`src/rtl/prog_truth_table_if.sv`:
```
// rtl/prog_truth_table_if.sv - serial table-load and evaluation signal bundle for prog_truth_table
interface prog_truth_table_if #(
  parameter int N_IN = 3
) ();
  logic            cfg_valid;
  logic            cfg_bit;
  logic            cfg_ready;
  logic            cfg_done;
  logic            in_valid;
  logic [N_IN-1:0] in_bits;
  logic            out_valid;
  logic            out;

  modport master (
    output cfg_valid, cfg_bit, in_valid, in_bits,
    input  cfg_ready, cfg_done, out_valid, out
  );

  modport slave (
    input  cfg_valid, cfg_bit, in_valid, in_bits,
    output cfg_ready, cfg_done, out_valid, out
  );
endinterface

```
`src/rtl/prog_truth_table.sv`:
```
// rtl/prog_truth_table.sv - serially reprogrammable N_IN-input truth table with registered output
// Optional output settling filter enabled by LUT_SETTLE_EN.
module prog_truth_table #(
  parameter int                   N_IN        = 3,
  parameter logic [(2**N_IN)-1:0] RESET_TABLE = 8'hBE,
  parameter int                   SETTLE      = 4
) (
  input  logic                 clk,
  input  logic                 rst,
  prog_truth_table_if.slave    bus
);
  localparam int TBL = 2 ** N_IN;
  localparam int CW  = N_IN + 1;

  if (N_IN < 1 || N_IN > 6) begin : g_bad_n_in
    $error("prog_truth_table: N_IN out of range 1..6");
  end
  if (SETTLE < 1 || SETTLE > 15) begin : g_bad_settle
    $error("prog_truth_table: SETTLE out of range 1..15");
  end

  typedef enum logic [1:0] {
    IDLE   = 2'd0,
    LOAD   = 2'd1,
    COMMIT = 2'd2
  } state_t;

  state_t          state_q, state_d;
  logic [CW-1:0]   cnt_q, cnt_d;
  logic [TBL-1:0]  shadow_q, shadow_d;
  logic [TBL-1:0]  table_q, table_d;
  logic            cfg_ready_q, cfg_ready_d;
  logic            cfg_done_q, cfg_done_d;
  logic            out_valid_q, out_valid_d;
  logic            out_q, out_d;

  logic            accept;
  logic [N_IN-1:0] rev_idx;
  logic            raw;

  assign accept  = bus.cfg_valid && cfg_ready_q;
  // Table is stored MSB-first, so index i lives at bit TBL-1-i, i.e. the bitwise inverse.
  assign rev_idx = ~bus.in_bits;
  assign raw     = table_q[rev_idx];

  always_comb begin
    state_d  = state_q;
    cnt_d    = cnt_q;
    shadow_d = shadow_q;
    table_d  = table_q;
    unique case (state_q)
      IDLE, LOAD: begin
        if (accept) begin
          shadow_d = {shadow_q[TBL-2:0], bus.cfg_bit};
          cnt_d    = cnt_q + CW'(1);
          state_d  = (cnt_q == CW'(TBL - 1)) ? COMMIT : LOAD;
        end
      end
      COMMIT: begin
        table_d = shadow_q;
        cnt_d   = '0;
        state_d = IDLE;
      end
      default: state_d = IDLE;
    endcase
    cfg_ready_d = (state_d != COMMIT);
    cfg_done_d  = (state_d == COMMIT);
  end

`ifdef LUT_SETTLE_EN
  localparam logic [4:0] SETTLE_W = 5'(SETTLE);
  logic [3:0] settle_q, settle_d;

  always_comb begin
    out_valid_d = bus.in_valid;
    out_d       = out_q;
    settle_d    = settle_q;
    if (bus.in_valid) begin
      if (raw != out_q) begin
        if (({1'b0, settle_q} + 5'd1) >= SETTLE_W) begin
          out_d    = raw;
          settle_d = '0;
        end else begin
          settle_d = settle_q + 4'd1;
        end
      end else begin
        settle_d = '0;
      end
    end
    // A freshly committed table restarts the disagreement count.
    if (state_q == COMMIT) begin
      settle_d = '0;
    end
  end
`else
  always_comb begin
    out_valid_d = bus.in_valid;
    out_d       = bus.in_valid ? raw : out_q;
  end
`endif

  always_ff @(posedge clk) begin
    if (rst) begin
      state_q     <= IDLE;
      cnt_q       <= '0;
      shadow_q    <= '0;
      table_q     <= RESET_TABLE;
      cfg_ready_q <= 1'b1;
      cfg_done_q  <= 1'b0;
      out_valid_q <= 1'b0;
      out_q       <= 1'b0;
`ifdef LUT_SETTLE_EN
      settle_q    <= '0;
`endif
    end else begin
      state_q     <= state_d;
      cnt_q       <= cnt_d;
      shadow_q    <= shadow_d;
      table_q     <= table_d;
      cfg_ready_q <= cfg_ready_d;
      cfg_done_q  <= cfg_done_d;
      out_valid_q <= out_valid_d;
      out_q       <= out_d;
`ifdef LUT_SETTLE_EN
      settle_q    <= settle_d;
`endif
    end
  end

  assign bus.cfg_ready = cfg_ready_q;
  assign bus.cfg_done  = cfg_done_q;
  assign bus.out_valid = out_valid_q;
  assign bus.out       = out_q;
endmodule

```
`src/flat_wrapper.sv`:
```
// flat-port wrapper written by rule: the top's interface ports become plain ports
module prog_truth_table_flat 
#(
  parameter int                   N_IN        = 3,
  parameter logic [(2**N_IN)-1:0] RESET_TABLE = 8'hBE,
  parameter int                   SETTLE      = 4
)
  (clk, rst, bus_cfg_valid, bus_cfg_bit, bus_in_valid, bus_in_bits, bus_cfg_ready, bus_cfg_done, bus_out_valid, bus_out);
  prog_truth_table_if #(.N_IN(N_IN)) bus_i ();
  input  logic clk;
  input  logic rst;
  input wire logic [$bits(bus_i.cfg_valid)-1:0] bus_cfg_valid;
  input wire logic [$bits(bus_i.cfg_bit)-1:0] bus_cfg_bit;
  input wire logic [$bits(bus_i.in_valid)-1:0] bus_in_valid;
  input wire logic [$bits(bus_i.in_bits)-1:0] bus_in_bits;
  output wire logic [$bits(bus_i.cfg_ready)-1:0] bus_cfg_ready;
  output wire logic [$bits(bus_i.cfg_done)-1:0] bus_cfg_done;
  output wire logic [$bits(bus_i.out_valid)-1:0] bus_out_valid;
  output wire logic [$bits(bus_i.out)-1:0] bus_out;
  assign bus_i.cfg_valid = bus_cfg_valid;
  assign bus_i.cfg_bit = bus_cfg_bit;
  assign bus_i.in_valid = bus_in_valid;
  assign bus_i.in_bits = bus_in_bits;
  assign bus_cfg_ready = bus_i.cfg_ready;
  assign bus_cfg_done = bus_i.cfg_done;
  assign bus_out_valid = bus_i.out_valid;
  assign bus_out = bus_i.out;
  prog_truth_table #(.N_IN(N_IN), .RESET_TABLE(RESET_TABLE), .SETTLE(SETTLE)) u_core (.clk(clk), .rst(rst), .bus(bus_i));
endmodule
```
`config.mk`:
```
export PLATFORM = asap7
export DESIGN_NAME = prog_truth_table_flat
export DESIGN_NICKNAME = d
export VERILOG_FILES = /design/src/rtl/prog_truth_table_if.sv /design/src/rtl/prog_truth_table.sv /design/src/flat_wrapper.sv
export SDC_FILE = /design/constraint.sdc
export NUM_CORES = 1
export LEC_CHECK = 0
export BUFFER_PORTS_ARGS = -buffer_cell BUFx2_ASAP7_75t_R
export CAP_MARGIN = 20
export CORE_ASPECT_RATIO = 0.6
export CORE_UTILIZATION = 50
export CORNER = BC
export DETAILED_ROUTE_END_ITERATION = 16
export GPL_TIMING_DRIVEN = 1
export PLACE_DENSITY_LB_ADDON = 0.25
export SLEW_MARGIN = 30
export SYNTH_ARGS = -nofsm -noshare
export SYNTH_HDL_FRONTEND = slang
export SYNTH_SLANG_ARGS = --single-unit
```
`constraint.sdc`:
```
# times in ps, capacitances in fF
create_clock -name clk -period 140 [get_ports clk]
set_clock_uncertainty 5 [all_clocks]
set_input_delay 14 -clock clk [delete_from_list [all_inputs] [get_ports clk]]
set_output_delay 14 -clock clk [all_outputs]
set_load 2 [all_outputs]
```
==> impl_metrics.py, run 1 <==
metrics = {
    "status": {
        "status": "finished with violations",
        "violations": "negative setup slack",
    },
    "route": {
        "num_vias": 1064,
        "route.detailed.drc": 0,
        "drt-m2-wl_um": 118,
        "wirelength_um": 249,
        "vias_per_cell": 5.94,
        "wire_per_inst_um": 1.39,
        "m3RoutedLength_um": 101,
        "dr.pass1.iters": 2,
        "ant_nets": 0,
        "drt_iter0_markers": 29,
        "wl_m4_um": 18,
    },
    "hold_path": {
        "worstHoldPathCells": 4,
        "hp-start": "rst",
        "hold_path.class": "in2reg",
    },
    "synthesis": {
        "synth_top_flop_cell": "DFFHQNx1",
        "ys_seq_area_frac": 0.464,
        "syn_inst": 119,
        "synth_area_leaders": "DFFHQNx1 (46%), NAND2x1 (11%), OA211x2 (8.2%)",
        "synth_top_cell_area_share": 0.464,
        "ys_warn_count": 1,
        "synth_cell_types": 22,
        "synth_fp_nets": 127,
        "avgSynthCellArea_um2": 0.132,
        "synth.cell_area_um2": 15.7,
        "synth_largest_area_cell": "DFFHQNx1",
        "synthArstFlopShare": 0,
        "synth-seq-cells": 25,
    },
    "place": {
        "gp_congestion": 0.493,
        "io_buffers": 11,
        "dpl.hpwl_um": 192,
    },
    "global_route": {
        "grt_pass1_vias": 1020,
        "grt_overflow": 0,
        "grt_pass1_wl_um": 422,
        "grt_max_degree": 17,
        "grtUsageTotal": 0.0561,
    },
    "setup_path": {
        "critPathCapture": "u_core.shadow_q[7]",
        "crit_path_end_kind": "flip-flop",
        "start_kind": "flip-flop",
        "slowest_stage": "DFFHQNx1",
        "r2r-end": "u_core.shadow_q[7]",
        "worstPathRequired_ps": 165,
        "crit_arrival_ps": 169,
        "path_cells": "INVx4 -> OR3x1 -> BUFx3 -> NAND2x1 -> OA211x2",
        "worstSetupPathType": "reg2reg",
        "rrSetupSlack_ps": -5,
        "critPathLaunch": "u_core.state_q[1]",
        "critical_path.top_delay_family": "flip-flops",
        "r2r_start": "u_core.state_q[1]",
        "crit_fanout": 4,
        "path_buf_inv": 2,
        "ff2ff_path_depth": 5,
        "cp_slowest_stage_delay_ps": 51,
        "critical_path_depth": 5,
    },
    "run": {
        "maxCapViolCount": 0,
    },
    "timing": {
        "min_period_over_period": 1.03,
        "drv_slew": 0,
        "worst_slack_ps": -4.56,
        "rsz0062_at_grt": "yes",
        "worst_pin_slew_ps": 52.7,
        "hold_viol_final": 0,
        "fmax_mhz": 6920,
        "period_minus_slack_ps": 145,
        "setup_tns_ps": -33.5,
        "setup_violations": 10,
        "relSlewSlack": 0.835,
    },
    "finish": {
        "fill_cells": 155,
        "final_common_cell": "DFFHQNx1",
        "layout_common_cells": "DFFHQNx1 (25), NAND2x1 (20), BUFx2 (19)",
        "diodes": 0,
        "drive_gt1_frac": 0.430,
        "fin_nets": 158,
        "area_growth_syn_to_layout_pct": 23.0,
    },
    "cts": {
        "numClockSinks": 25,
        "clockBufferDepth": 2,
        "cts_tree": "done",
        "clk_pin_slew_ps": 36,
        "cts-htree-levels": 1,
        "cts_buffers": 3,
        "cts_root_buf": "BUFx2",
        "clock_latency_ps": 39,
    },
    "power": {
        "finalPower_uw": 481,
        "p_leak_nw": 13.0,
        "power_density_nw_per_um2": 24900,
        "ir_drop_v": 0.00637,
    },
    "die": {
        "die_w_um": 9.23,
        "core_area_um2": 29.1,
        "die_h_um": 6.34,
        "ios": 12,
        "die_area_um2": 58.5,
        "num_rows": 15,
        "start_util": 0.540,
    },
}
-- flip-flops by register name, indices dropped and copies added (netlist names) --
| signal | cells |
|---|---|
| u_core.bus.cfg_ready | 1 |
| u_core.cnt_q | 4 |
| u_core.shadow_q | 8 |
| u_core.bus.out | 1 |
| u_core.table_q | 8 |
| u_core.state_q | 2 |
| u_core.bus.out_valid | 1 |
-- metrics by stage --
step,setup WS (ps),cell area (um^2),utilization,hold slack [ps],std cells
6_report,-4.56,19.3,0.664,3.11,179
5_1_grt,-6.72,19.3,0.664,3.56,179
2_1_floorplan,-8.10,15.8,-,5.68,119
4_1_cts,-3.24,19.2,0.662,0.325,178
3_3_place_gp,-5.15,18.3,0.628,26.7,168
3_5_place_dp,-5.91,18.3,0.628,27.0,168
-- per-layer routing --
| layer | up-vias | global-route usage | part of all wire |
|---|---|---|---|
| M1 | 453 | - | - |
| M2 | 560 | 0.136 | 0.47 |
| M3 | 39 | 0.0927 | 0.41 |
| M4 | 12 | 0.0291 | 0.072 |
| M5 | 0 | 0.0192 | 0.040 |
| M6 | 0 | 0 | 0 |
| M7 | - | 0 | 0 |
-- report_power, final --
part           switching (mW)  leakage [nW]  internal [mW]
sequential            0.00904          3.78          0.279
combinational          0.0278          8.95         0.0361
clock                  0.0922         0.228         0.0370
total                   0.129          13.0          0.352
-- kinds of logic (layout without fill, tap and decap cells) --
kind of cell           count (synthesis)  after routing  share of synthesized area
AO/OA/AOI/OAI                         28             28                      0.208
XOR/XNOR                               1              1                     0.0102
buffers and inverters                 21             51                     0.0706
flip-flops                            25             25                      0.464
AND/OR/NAND/NOR                       44             44                      0.247
-- cells in the mapped netlist (2+ instances only) --
cell type / number
AND2x2: 12
AND3x1: 5
AO21x1: 8
BUFx3: 2
DFFHQNx1: 25
INVx1: 16
NAND2x1: 20
NOR2x1: 2
OA211x2: 11
OAI21x1: 4
OR3x1: 3
-- timing repair --
item | 4_1_cts | 5_1_grt
hold buffers | 5 | 1
pin swaps | 5 | 1
cloned | 0 | 0
resized for setup | 5 | 0
setup buffers | 2 | 0
endpoints found under the hold margin | 6 | 1
endpoints found under the setup margin | 6 | 14
-- tightest hold or removal path, stage by stage --
cell      delay (ps)
BUFx2             10
BUFx2             12
BUFx3             14
AOI221x1           9
-- cell type report --
cell class | instances | area, um^2 | share of cell area
clock inverter | 1 | 0.117 | 0.00604
tap | 30 | 0.875 | 0.0453
timing repair buffer | 29 | 2.54 | 0.131
clock buffer | 3 | 0.219 | 0.0113
inverter | 18 | 0.860 | 0.0445
multi-input combinational | 73 | 7.42 | 0.384
sequential | 25 | 7.29 | 0.377
-- worst min-delay path by stage --
stage                           end  slack, ps
4_1_cts              u_core.bus.out        0.3
3_5_place_dp   u_core.bus.out_valid         27
6_report             u_core.bus.out          3
3_3_place_gp   u_core.bus.out_valid         27
5_1_grt              u_core.bus.out          4
2_1_floorplan        u_core.bus.out          6
Note: power is estimated with default switching activity, not from simulation.
==> run 2: changes to the inputs <==
--- a/constraint.sdc
+++ b/constraint.sdc
@@ -4,3 +4,3 @@
 set_input_delay 14 -clock clk [delete_from_list [all_inputs] [get_ports clk]]
 set_output_delay 14 -clock clk [all_outputs]
-set_load 2 [all_outputs]
+set_load 5 [all_outputs]
==> impl_metrics.py, run 2 (synthesis results as in run 1) <==
metrics = {
    "timing": {
        "min_period_over_period": 1.10,
        "relSlewSlack": 0.849,
        "period_minus_slack_ps": 155,
        "setup_violations": 22,
        "hold_viol_final": 0,
        "worst_slack_ps": -14.5,
        "fmax_mhz": 6470,
        "worst_pin_slew_ps": 48.3,
        "drv_slew": 0,
        "rsz0062_at_grt": "yes",
        "setup_tns_ps": -154,
    },
    "setup_path": {
        "r2r_start": "u_core.state_q[1]",
        "worstSetupPathType": "reg2reg",
        "cp_slowest_stage_delay_ps": 51,
        "crit_fanout": 8,
        "crit_arrival_ps": 182,
        "critPathLaunch": "u_core.state_q[1]",
        "path_cells": "INVx4 -> BUFx6f -> BUFx3 -> NAND2x2 -> BUFx6f -> NAND2x1 -> OA211x2",
        "slowest_stage": "DFFHQNx1",
        "worstPathRequired_ps": 168,
        "cp_common_cell": "BUFx6f",
        "start_kind": "flip-flop",
        "crit_path_end_kind": "flip-flop",
    },
    "status": {
        "violations": "negative setup slack",
        "status": "finished with violations",
    },
    "global_route": {
        "grt_pass1_wl_um": 471,
        "grt_pass1_vias": 1076,
        "m3_usage": 0.106,
        "grt.busiest_layer": "M2",
        "grt_overflow": 0,
        "grtUsagem4": 0.0256,
        "grt_max_degree": 15,
        "grtUsageTotal": 0.0636,
        "grt_use_m2": 0.151,
    },
    "finish": {
        "diodes": 0,
        "drive_gt1_frac": 0.450,
        "fin_nets": 158,
        "finalNonFillerCells": 179,
        "area_growth_syn_to_layout_pct": 26.5,
        "final_util": 0.683,
        "top_regs": "u_core.shadow_q x8, u_core.table_q x8, u_core.cnt_q x4",
        "final_common_cell": "DFFHQNx1",
        "layout_common_cells": "DFFHQNx1 (25), BUFx2 (20), INVx1 (16), NAND2x1 (16), OA211x2 (11)",
    },
    "route": {
        "drt_iter0_markers": 18,
        "ant_nets": 0,
        "wirelength_um": 268,
        "dr.pass1.iters": 3,
        "wire_per_inst_um": 1.50,
        "vias_per_cell": 6.21,
        "route.detailed.drc": 0,
        "num_vias": 1112,
    },
    "place": {
        "io_buffers": 11,
        "gp_congestion": 0.512,
        "post-place-cells": 166,
        "dpl.hpwl_um": 201,
    },
    "die": {
        "num_rows": 15,
        "die_w_um": 9.23,
        "ios": 12,
        "core_area_um2": 29.1,
        "die_h_um": 6.34,
        "start_util": 0.540,
        "die_area_um2": 58.5,
    },
    "run": {
        "maxCapViolCount": 0,
    },
    "cts": {
        "cts_buffers": 3,
        "numClockSinks": 25,
        "cts_tree": "done",
        "cts-htree-levels": 1,
        "clk_pin_slew_ps": 32,
        "cts_root_buf": "BUFx2",
        "clock_latency_ps": 38,
        "clockBufferDepth": 2,
    },
    "power": {
        "p_leak_nw": 14.0,
        "power_density_nw_per_um2": 23700,
        "ir_drop_v": 0.00537,
        "finalPower_uw": 471,
    },
    "hold_path": {
        "hp-start": "bus_in_valid",
        "hold_path.class": "in2reg",
    },
}
-- run 2: per-stage QoR --
| step | setup WS (ps) | hold slack, ps | instance area (um^2) |
|---|---|---|---|
| after global placement | -3.52 | 26.5 | 18.2 |
| after floorplan | -11.9 | 5.68 | 15.8 |
| after global routing | -18.0 | 1.09 | 19.9 |
| final | -14.5 | 0.167 | 19.9 |
| after detailed placement | -6.08 | 26.8 | 18.2 |
| after CTS | -13.6 | 0.0246 | 19.4 |
-- run 2: layout make-up --
type                       count  area (um^2)
fill                         128         9.23
multi-input combinational     73         7.77
sequential                    25         7.29
timing repair buffer          29         2.77
tap                           30        0.875
inverter                      18        0.860
clock buffer                   4        0.292
-- run 2: metal layers --
metal,vias up,routed length (um)
M1,453,-
M2,588,123
M3,58,111
M4,13,21
M5,0,12
M6,0,0
M7,-,0
-- run 2: what timing repair did --
action                                  CTS  global route
resized for setup                        11             6
hold buffers                              5             1
hold endpoints to repair                  7             2
pin swaps                                 5             0
gates cloned                              1             0
setup buffers                             2             0
endpoints found under the setup margin   11            22
-- run 2: worst paths after layout --
path	end	slack (ps)	depth (start not counted)
max	u_core.table_q[6]	-15	7
max reg2reg	u_core.table_q[6]	-15	7
min reg2reg	u_core.bus.out	38	1
min	u_core.bus.out	0.2	4
-- run 2: report_power, final --
| group | switching, mW | internal, mW | total [mW] |
|---|---|---|---|
| combinational | 0.0293 | 0.0344 | 0.0637 |
| clock | 0.0804 | 0.0385 | 0.119 |
| sequential | 0.00961 | 0.278 | 0.288 |
-- run 2: worst max-delay path: cells and delay by family, from the launching register on --
family	cells	cell delay, ps
buffers and inverters	4	53
DFF	1	51
and+or+nand+nor	2	17
AOI/OAI and AO/OA	1	20
==> run 3: changes to the inputs <==
Settings changed: CORE_UTILIZATION 50 to 51.
==> impl_metrics.py, run 3 (synthesis results as in run 1) <==
metrics = {
    "route": {
        "num_vias": 1142,
        "dr.pass1.iters": 4,
        "wirelength_um": 282,
        "vias_per_cell": 6.24,
        "wire_per_inst_um": 1.54,
        "ant_nets": 0,
        "drt_iter0_markers": 26,
        "route.detailed.drc": 0,
    },
    "finish": {
        "finalNonFillerCells": 183,
        "top_regs": "u_core.shadow_q x8, u_core.table_q x8, u_core.cnt_q x4",
        "layout_common_cells": "DFFHQNx1 (25), BUFx2 (19), INVx1 (16), NAND2x1 (16), OA211x2 (11)",
        "seq_area_um2": 7.29,
        "drive_gt1_frac": 0.471,
        "fin_nets": 162,
        "final_common_cell": "DFFHQNx1",
        "area_growth_syn_to_layout_pct": 30.5,
        "diodes": 0,
        "fill_cells": 134,
        "multi_input_area_um2": 7.95,
    },
    "die": {
        "start_util": 0.544,
        "num_rows": 15,
        "core_area_um2": 28.9,
        "die_h_um": 6.30,
        "ios": 12,
        "die_area_um2": 57.7,
        "die_w_um": 9.16,
    },
    "setup_path": {
        "worstSetupPathType": "reg2reg",
        "crit_arrival_ps": 184,
        "crit_path_end_kind": "flip-flop",
        "start_kind": "flip-flop",
        "path_cells": "INVx4 -> BUFx6f -> BUFx3 -> NAND2x2 -> BUFx6f -> NAND2x1 -> OA211x2",
        "worstPathRequired_ps": 168,
        "crit_fanout": 8,
        "cp_common_cell": "BUFx6f",
        "rrSetupSlack_ps": -15,
        "slowest_stage": "DFFHQNx1",
        "cp_slowest_stage_delay_ps": 50,
    },
    "timing": {
        "relSlewSlack": 0.852,
        "fmax_mhz": 6440,
        "worst_pin_slew_ps": 47.5,
        "fin_hold_ws_ps": 3.11,
        "hold_viol_final": 0,
        "worst_slack_ps": -15.3,
        "setup_violations": 22,
        "period_minus_slack_ps": 155,
        "drv_slew": 0,
        "min_period_over_period": 1.11,
        "rsz0062_at_grt": "yes",
    },
    "place": {
        "post-place-ws_ps": -5.05,
        "gp_congestion": 0.488,
        "dpl.hpwl_um": 201,
        "io_buffers": 11,
        "post-place-cells": 167,
    },
    "power": {
        "power_density_nw_per_um2": 23700,
        "p_leak_nw": 14.9,
        "ir_drop_v": 0.00609,
    },
    "global_route": {
        "grt.busiest_layer": "M2",
        "grt_use_m2": 0.152,
        "grtUsageTotal": 0.0622,
        "grt_pass1_vias": 1025,
        "grtUsagem4": 0.0249,
        "grt_max_degree": 17,
        "grt_overflow": 0,
        "m3_usage": 0.110,
        "grt_pass1_wl_um": 460,
    },
    "status": {
        "status": "finished with violations",
        "violations": "negative setup slack",
    },
    "cts": {
        "clk_pin_slew_ps": 35,
        "cts_tree": "done",
        "cts_root_buf": "BUFx2",
        "numClockSinks": 25,
        "cts_buffers": 3,
        "clock_latency_ps": 39,
        "cts-htree-levels": 1,
        "clockBufferDepth": 2,
    },
    "hold_path": {
        "hold_path.class": "in2reg",
    },
    "run": {
        "maxCapViolCount": 0,
    },
}
## run 3: changes by cell type in the layout (fill, tap and decap cells not counted), sizes merged
cell and change:
BUF +3, INV +1
## run 3: cell type report
type	instances	area share
repair buffers	33	0.155
multi-input cells	73	0.388
flip-flops and latches	25	0.356
well taps	30	0.0427
clock inverters	1	0.00569
inverters	18	0.0420
clock buffers	3	0.0107
## run 3: worst paths after layout
path                     startpoint           endpoint  cells after the start
setup / recovery  u_core.state_q[1]  u_core.table_q[6]                      7
hold / removal                  rst     u_core.bus.out                      4
setup reg to reg  u_core.state_q[1]  u_core.table_q[6]                      7
hold reg to reg      u_core.bus.out     u_core.bus.out                      1
## run 3: through the flow
step	util	area [um^2]	total power [mW]	TNS (ps)
after floorplan	-	15.8	0.341	-80.7
after global placement	0.632	18.2	0.356	-21.4
after detailed placement	0.632	18.2	0.357	-36.1
after CTS	0.684	19.7	0.485	-98.1
after global routing	0.710	20.5	0.497	-254
final	0.710	20.5	0.485	-151
## run 3: layer usage
layer  vias to the layer above  wire (um)
M7                           -          0
M6                           0          0
M5                           0          8
M4                          10         25
M3                          62        126
M2                         609        122
M1                         461          -
## run 3: power breakdown
group	switching [mW]	internal (mW)
combinational	0.0296	0.0361
clock	0.0941	0.0371
sequential	0.00971	0.279
total	0.133	0.352
## run 3: timing repair
| action | 4_1_cts | 5_1_grt |
|---|---|---|
| pin swaps | 6 | 7 |
| hold buffers | 6 | 0 |
| setup buffers | 3 | 2 |
| endpoints found under the setup margin | 8 | 23 |
| gates cloned | 1 | 0 |
| endpoints found under the hold margin | 6 | 0 |
| gates resized for setup | 12 | 10 |
## run 3: critical path, delay by kind of cell (launching register included)
kind	cells	cell delay, ps
buf+inv	4	54
flops	1	50
compound gates	1	20
simple gates	2	17
